**config.mk**
```make
export PLATFORM = asap7
export DESIGN_NAME = if_id_buffer
export DESIGN_NICKNAME = d
export VERILOG_FILES = /design/src/rtl/if_id_pkg.sv /design/src/rtl/if_id_buffer.sv
export SDC_FILE = /design/constraint.sdc
export NUM_CORES = 1
export LEC_CHECK = 0
export BUFFER_PORTS_ARGS = -buffer_cell BUFx3_ASAP7_75t_R
export CAP_MARGIN = 20
export CORE_MARGIN = 0.75
export CORE_UTILIZATION = 50
export CORNER = WC
export DETAILED_ROUTE_END_ITERATION = 10
export GPL_TIMING_DRIVEN = 0
export PLACE_DENSITY = 0.76
export SLEW_MARGIN = 20
export SYNTH_ARGS = -nofsm -noshare
export SYNTH_HDL_FRONTEND = slang
export SYNTH_SLANG_ARGS = --single-unit
```
**constraint.sdc**
```tcl
# times in ps, capacitances in fF
create_clock -name clk -period 490 [get_ports clk]
set_clock_uncertainty 15 [all_clocks]
set_input_delay 24.5 -clock clk [delete_from_list [all_inputs] [get_ports clk]]
set_output_delay 24.5 -clock clk [all_outputs]
set_load 1 [all_outputs]
```
**src/rtl/if_id_pkg.sv**
```systemverilog
// Shared fetch/decode packet definitions used by the IF/ID buffer, the decode
// stage and the fetch top level.
package if_id_pkg;

  localparam int PC_W    = 10;
  localparam int INSTR_W = 16;

  typedef struct packed {
    logic [PC_W-1:0]    pc;
    logic [INSTR_W-1:0] instr;
  } fetch_pkt_t;

endpackage

```
**src/rtl/if_id_buffer.sv**
```systemverilog
// IF/ID instruction FIFO: circular storage of fetch packets, valid/ready on both
// sides, flush on redirect. Define IF_ID_BYPASS_EN for 0-cycle empty-buffer bypass.
module if_id_buffer #(
  parameter int DEPTH   = 2,
  parameter int PC_W    = 10,
  parameter int INSTR_W = 16
) (
  input  logic                       clk,
  input  logic                       reset,
  input  logic                       in_valid,
  input  logic [PC_W-1:0]            in_pc,
  input  logic [INSTR_W-1:0]         in_instr,
  output logic                       in_ready,
  input  logic                       flush,
  output logic                       out_valid,
  output logic [PC_W-1:0]            out_pc,
  output logic [INSTR_W-1:0]         out_instr,
  input  logic                       out_ready,
  output logic [$clog2(DEPTH+1)-1:0] count
);
  import if_id_pkg::*;

  localparam int PTR_W = $clog2(DEPTH);
  localparam int CNT_W = $clog2(DEPTH+1);
  localparam logic [CNT_W-1:0] FULL_CNT = CNT_W'(DEPTH);

  fetch_pkt_t mem [DEPTH];

  logic [PTR_W-1:0] rd_ptr_reg, rd_ptr_next;
  logic [PTR_W-1:0] wr_ptr_reg, wr_ptr_next;
  logic [CNT_W-1:0] count_reg, count_next;
  logic             push, pop, stored_valid, bypass_hit;
  fetch_pkt_t       head_pkt, in_pkt, out_pkt;

  assign in_pkt       = {in_pc, in_instr};
  assign head_pkt     = mem[rd_ptr_reg];
  assign stored_valid = (count_reg != '0);
  assign in_ready     = (count_reg < FULL_CNT);

`ifdef IF_ID_BYPASS_EN
  // An empty buffer forwards the fetch packet straight through; if decode takes
  // it in the same cycle it is never written.
  assign bypass_hit = !stored_valid && in_valid && !flush && !reset;
  assign push       = in_valid && in_ready && !flush && !(bypass_hit && out_ready);
`else
  assign bypass_hit = 1'b0;
  assign push       = in_valid && in_ready && !flush;
`endif

  assign pop       = stored_valid && out_ready && !flush;
  assign out_valid = stored_valid || bypass_hit;
  assign count     = count_reg;

  always_comb begin
    out_pkt = '0;
    if (stored_valid)
      out_pkt = head_pkt;
    else if (bypass_hit)
      out_pkt = in_pkt;
  end

  assign out_pc    = out_pkt.pc;
  assign out_instr = out_pkt.instr;

  always_comb begin
    rd_ptr_next = rd_ptr_reg;
    wr_ptr_next = wr_ptr_reg;
    count_next  = count_reg;
    if (push)
      wr_ptr_next = wr_ptr_reg + PTR_W'(1);
    if (pop)
      rd_ptr_next = rd_ptr_reg + PTR_W'(1);
    unique case ({push, pop})
      2'b10:   count_next = count_reg + CNT_W'(1);
      2'b01:   count_next = count_reg - CNT_W'(1);
      default: count_next = count_reg;
    endcase
  end

  // Reset and flush leave the same empty state; storage contents stay stale.
  always_ff @(posedge clk) begin
    if (reset || flush) begin
      rd_ptr_reg <= '0;
      wr_ptr_reg <= '0;
      count_reg  <= '0;
    end else begin
      rd_ptr_reg <= rd_ptr_next;
      wr_ptr_reg <= wr_ptr_next;
      count_reg  <= count_next;
    end
  end

  always_ff @(posedge clk) begin
    if (push)
      mem[wr_ptr_reg] <= in_pkt;
  end

endmodule

```
==> out/metrics.yaml, run 1 <==
whs_ps: 5.838
grt_overflow_total: 0
critPathLaunchType: "flip-flop"
ant_nets: 0
core_sq_um: 81.31
switchingPower_uw: 83.28
grt_max_degree: 11
cts_buffers: 9
pre_cts_ws_ps: 110.8
grt_usage_pct: 10.27
setup-tns-final_ps: 0
final_common_cell: "BUFx2"
initial_core_util_pct: 51.51
num_rows: 33
layout-drive-gt1-share_pct: 58.47
ys_ff_latch: 57
setup_ws_ps: 18.98
clk_latency_ps: 90
seq_area_frac_synth_pct: 39.68
clock_tree.buffer_depth: 2
syn_inst: 345
crit_end: "out_instr[12]"
largest_reg_flops: 52
fmax_ghz: 2.123
p_sw_share_pct: 25.13
die_h_um: 10.65
status: "complete, no violations"
cts_tree: "done"
final_cell_mix: "BUFx2 (128), BUFx3 (65), INVx1 (56), DFFHQNx1 (56), OA21x2 (30)"
worstPathRequired_ps: 451
grt_pass1_wl_um: 1491
period_share_pct: 96.13
final-setup-viol-count: 0
routed_wl_um: 923
rrSetupSlack_ps: 105
powerDensity_nw_per_um2: 5868
power_frac_clock_pct: 28.4
grt_pass1_vias: 3389
placed_area_sq_um: 49.06
maxSlewViolCount: 0
utilization_pct: 69.45
ios: 61
avgViaCountPerCell: 6.336
filler_cell_count: 451
syn-cell-area_sq_um: 41.89
vdd_drop_max_uv: 1955
max-slew-margin-rel_pct: 72.56
routabilityCongestion: 0.5378
register_area_sq_um: 16.64
worstSetupPathType: "flip-flop to output pin"
antennaDiodeCount: 0
multi_input_area_sq_um: 18.02
stdcell_area_sq_um: 56.47
dr.pass1.iters: 4
drc_errors: 0
crit_fanout: 10
p_leak_nw: 800.7
finalCriticalPeriod_ps: 471.0
dieArea_sq_um: 113.5
first_iter_violations: 82
rsz0062_at_grt: "false"
maxCapViolations: 0
cts.sinks: 57
final_nets: 522
vias: 3561
wl_per_cell_um: 1.642
syn2layout_area_growth_pct: 34.81
worstMarginPinSlew_ps: 87.82
p_comb_share_pct: 24.7
hpwl_um: 605.3
cts_max_level: 3
port_buffers: 60
hold_viol_final: 0
pwr-share-seq_pct: 46.9
syn_avg_cell_area_sq_um: 0.1214
power.internal_uw: 247.3
timing.critical_path.from: "count[1]"
yosysWarnings: 1
arrival_ps: 432
root_buffer: "BUFx2"
synth_nets: 376
end_kind: "output pin"
fp.dieW_um: 10.65
r2r_start: "count[1]"
clk_pin_slew_ps: 49
min_path_type: "input port to flip-flop"
reg2reg_depth: 6
synth_cell_types: 24
## metrics by stage
stage          cells  power, mW
2_1_floorplan    345     0.2181
3_3_place_gp     471     0.2321
3_5_place_dp     471     0.2332
4_1_cts          551     0.3301
5_1_grt          562     0.3409
6_report         562     0.3313
## cell families after synthesis
group,synth area share (%)
flops,39.68
compound gates,21.72
xor+xnor,0.3829
simple gates,20.92
buf+inv,17.30
## critical path, stage by stage, from the launching register on
cell,delay [ps]
DFFHQNx2,128
NAND2x1,43
BUFx6f,39
BUFx4f,36
OA211x2,43
BUFx2,27
BUFx3,23
## area by class of cell
cell class,count,share of cell area (%)
clock buffers,14,3.150
well taps,66,3.408
inverters,56,4.338
multi-input cells,177,31.91
flip-flops and latches,57,29.46
repair buffers,135,18.98
clock inverters,2,0.2582
plain buffers,55,8.495
## how the worst min path moves through the flow
stage / start / end / cells past startpoint
3_3_place_gp: in_instr[9] / mem[0][9] / 3
4_1_cts: in_instr[9] / mem[1][9] / 4
6_report: in_instr[10] / mem[1][10] / 4
5_1_grt: in_pc[6] / mem[1][22] / 4
2_1_floorplan: reset / flip-flop / 2
3_5_place_dp: in_instr[8] / mem[0][8] / 3
## metal layers
layer | vias up | track usage [%] | wire, um
M7 | - | 0 | 0
M6 | 0 | 0 | 0
M5 | 0 | 3.156 | 26
M4 | 36 | 3.430 | 103
M3 | 236 | 19.91 | 450
M2 | 1850 | 23.69 | 343
M1 | 1439 | - | -
## synth_stat cells
cell / count / area [sq um]
DFFHQNx1: 57 / 16.62
INVx1: 56 / 2.449
BUFx2: 43 / 3.135
OA21x2: 30 / 3.062
NAND2x1: 27 / 2.362
AND4x1: 26 / 2.654
OA211x2: 26 / 3.033
OR4x1: 26 / 2.654
AO21x2: 20 / 2.041
AO21x1: 7 / 0.6124
BUFx3: 5 / 0.4374
BUFx6f: 4 / 0.5832
AND2x2: 3 / 0.2624
AND3x1: 2 / 0.1750
AOI21x1: 2 / 0.2333
BUFx12f: 2 / 0.5249
NOR2x1: 2 / 0.1750
AND2x4: 1 / 0.1458
BUFx4f: 1 / 0.1166
NAND2x2: 1 / 0.1458
OAI21x1: 1 / 0.1166
OR3x1: 1 / 0.08748
OR3x2: 1 / 0.1021
XNOR2x2: 1 / 0.1604
## power groups by stage
| stage | clock, mW | sequential (mW) | combinational (mW) |
|---|---|---|---|
| 3_5_place_dp | 0 | 0.160 | 0.0729 |
| 2_1_floorplan | 0 | 0.159 | 0.0587 |
| 3_3_place_gp | 0 | 0.160 | 0.0721 |
| 4_1_cts | 0.0942 | 0.156 | 0.0801 |
| 5_1_grt | 0.0981 | 0.157 | 0.0861 |
| 6_report | 0.0940 | 0.156 | 0.0819 |
## timing repair
item	4_1_cts	5_1_grt
hold buffers	64	10
setup endpoints to repair	0	7
gates resized for setup	0	1
setup buffers	0	1
endpoints found under the hold margin	57	9
(Power assumes the default switching activity.)
==> run 2, diff against run 1 <==
- HOLD_SLACK_MARGIN: unset -> 12.0
- MAX_ROUTING_LAYER: unset -> M5
==> out/metrics.yaml, run 2 (same netlist as run 1, synthesis figures left out) <==
status: "complete, no violations"  # unchanged
final-setup-viol-count: 0  # unchanged
hpwl_um: 605.3  # unchanged
worstSetupPathType: "flip-flop to output pin"  # unchanged
first_iter_violations: 88  # was 82
antennaDiodeCount: 0  # unchanged
clk_pin_slew_ps: 51  # was 49 ps
final_common_cell: "BUFx2"  # unchanged
finalCriticalPeriod_ps: 472.3  # was 471.0 ps
min_path_type: "input port to flip-flop"  # unchanged
crit_chain: "NAND2x1 -> BUFx6f -> BUFx4f -> OA211x2 -> BUFx2 -> BUFx3"  # unchanged
pre_cts_ws_ps: 110.7  # was 110.8 ps
grt_pass1_vias: 3436  # was 3389
wl_per_cell_um: 1.636  # was 1.642 um
hold_viol_final: 0  # unchanged
cts_max_level: 3  # unchanged
critPathLaunchType: "flip-flop"  # unchanged
grt_usage_pct: 13.38  # was 10.27%
cp_num_buf_inv: 4  # unchanged
worstMarginPinSlew_ps: 90.84  # was 87.82 ps
arrival_ps: 433  # was 432 ps
clock_tree.buffer_depth: 2  # unchanged
routabilityCongestion: 0.6024  # was 0.5378
cts.sinks: 57  # unchanged
whs_endpoint: "mem[0][21]"  # was mem[1][10]
vdd_drop_max_uv: 1969  # was 1955 uV
dieArea_sq_um: 113.5  # unchanged
initial_core_util_pct: 51.51  # unchanged
utilization_pct: 69.27  # was 69.45%
whs_path_depth: 5  # was 4
r2r_start: "count[1]"  # unchanged
rrSetupSlack_ps: 105  # about the same
crit_fanout: 10  # unchanged
end_kind: "output pin"  # unchanged
filler_cell_count: 449  # was 451
die_h_um: 10.65  # unchanged
cts_tree: "done"  # unchanged
grt_pass1_wl_um: 1494  # was 1491 um
setup-tns-final_ps: 0  # unchanged
setup_ws_ps: 17.69  # was 18.98 ps
maxSlewViolCount: 0  # unchanged
clk_latency_ps: 90  # about the same
grt_max_degree: 11  # unchanged
period_share_pct: 96.39  # was 96.13%
final_cell_mix: "BUFx2 (126), BUFx3 (65), INVx1 (56), DFFHQNx1 (56), OA21x2 (30)"  # was BUFx2 (128), BUFx3 (65), INVx1 (56), DFFHQNx1 (56), OA21x2 (30)
ant_nets: 0  # unchanged
rsz0062_at_grt: "false"  # unchanged
maxCapViolations: 0  # unchanged
max-slew-margin-rel_pct: 71.61  # was 72.56%
port_buffers: 60  # unchanged
min-delay-start: "in_pc[5]"  # was in_instr[10]
powerDensity_nw_per_um2: 5880  # was 5868 nW/um^2
syn2layout_area_growth_pct: 34.46  # was 34.81%
dr.pass1.iters: 4  # unchanged
cpLargestDelayFamily: "flip-flops"  # unchanged
layout-drive-gt1-share_pct: 58.30  # was 58.47%
drc_errors: 0  # unchanged
reg2reg_depth: 6  # unchanged
worstPathRequired_ps: 451  # about the same
fp.dieW_um: 10.65  # unchanged
crit_slowest_cell: "DFFHQNx2"  # unchanged
num_rows: 33  # unchanged
core_sq_um: 81.31  # unchanged
final_nets: 520  # was 522
vias: 3512  # was 3561
max_stage_delay_ps: 128  # about the same
root_buffer: "BUFx2"  # unchanged
grt_overflow_total: 0  # unchanged
fmax_ghz: 2.117  # was 2.123 GHz
avgViaCountPerCell: 6.271  # was 6.336
routed_wl_um: 916  # was 923 um
p_leak_nw: 798.1  # was 800.7 nW
ios: 61  # unchanged
largest_reg_flops: 52  # unchanged
cts_buffers: 9  # unchanged
## run 2: cell count changes in the layout (fill, tap and decap cells not counted), sizes merged
cell and change:
BUF -2
## run 2: metrics by stage
step | total power [mW] | instances | area, sq um | hold WS (ps)
floorplan | 0.2181 | 345 | 41.89 | 36.86
global route | 0.3407 | 560 | 56.32 | 12.20
detailed placement | 0.2332 | 471 | 49.06 | 67.84
CTS | 0.3306 | 556 | 56.02 | 14.29
global placement | 0.2321 | 471 | 49.06 | 67.21
finish | 0.3312 | 560 | 56.32 | 16.79
## run 2: per-layer routing
| layer | vias to the layer above | routed length [um] | track usage [%] |
|---|---|---|---|
| M1 | 1435 | - | - |
| M2 | 1840 | 366 | 23.76 |
| M3 | 196 | 440 | 20.29 |
| M4 | 41 | 78 | 2.816 |
| M5 | 0 | 30 | 3.381 |
| M6 | 0 | 0 | - |
| M7 | - | 0 | - |
## run 2: worst min-delay path, delay by kind of cell
kind	cells	cell delay [ps]
simple gates	1	24
compound gates	1	29
buf+inv	3	75
## run 2: how the worst max path moves through the flow
stage / from / endpoint / slack, ps / depth (start not counted)
final: count[1] / out_instr[12] / 18 / 6
after CTS: count[1] / out_instr[6] / 3 / 6
after detailed placement: count[1] / out_instr[6] / 111 / 6
after global routing: count[1] / out_pc[5] / 0.9 / 6
after global placement: count[1] / out_instr[6] / 114 / 6
after floorplan: count[1] / flip-flop / 147 / 5
## run 2: what timing repair did
action                     CTS  global route
hold endpoints to repair    57             3
hold buffers                69             3
setup endpoints to repair    0             7
setup buffers                0             1
resized for setup            0             1
## run 2: cell type report
cell class | instances | area [sq um] | share of cell area [%]
clock inverter | 2 | 0.1458 | 0.2589
inverter | 56 | 2.449 | 4.349
buffer | 55 | 4.797 | 8.517
multi-input combinational | 177 | 18.02 | 32.00
clock buffer | 14 | 1.779 | 3.158
tap | 66 | 1.925 | 3.417
timing repair buffer | 133 | 10.57 | 18.77
sequential | 57 | 16.64 | 29.54
## run 2: power by group
group / internal, mW / switching, mW / leakage, nW
sequential: 0.146 / 0.00949 / 174
clock: 0.0532 / 0.0407 / 34.2
combinational: 0.0480 / 0.0331 / 590
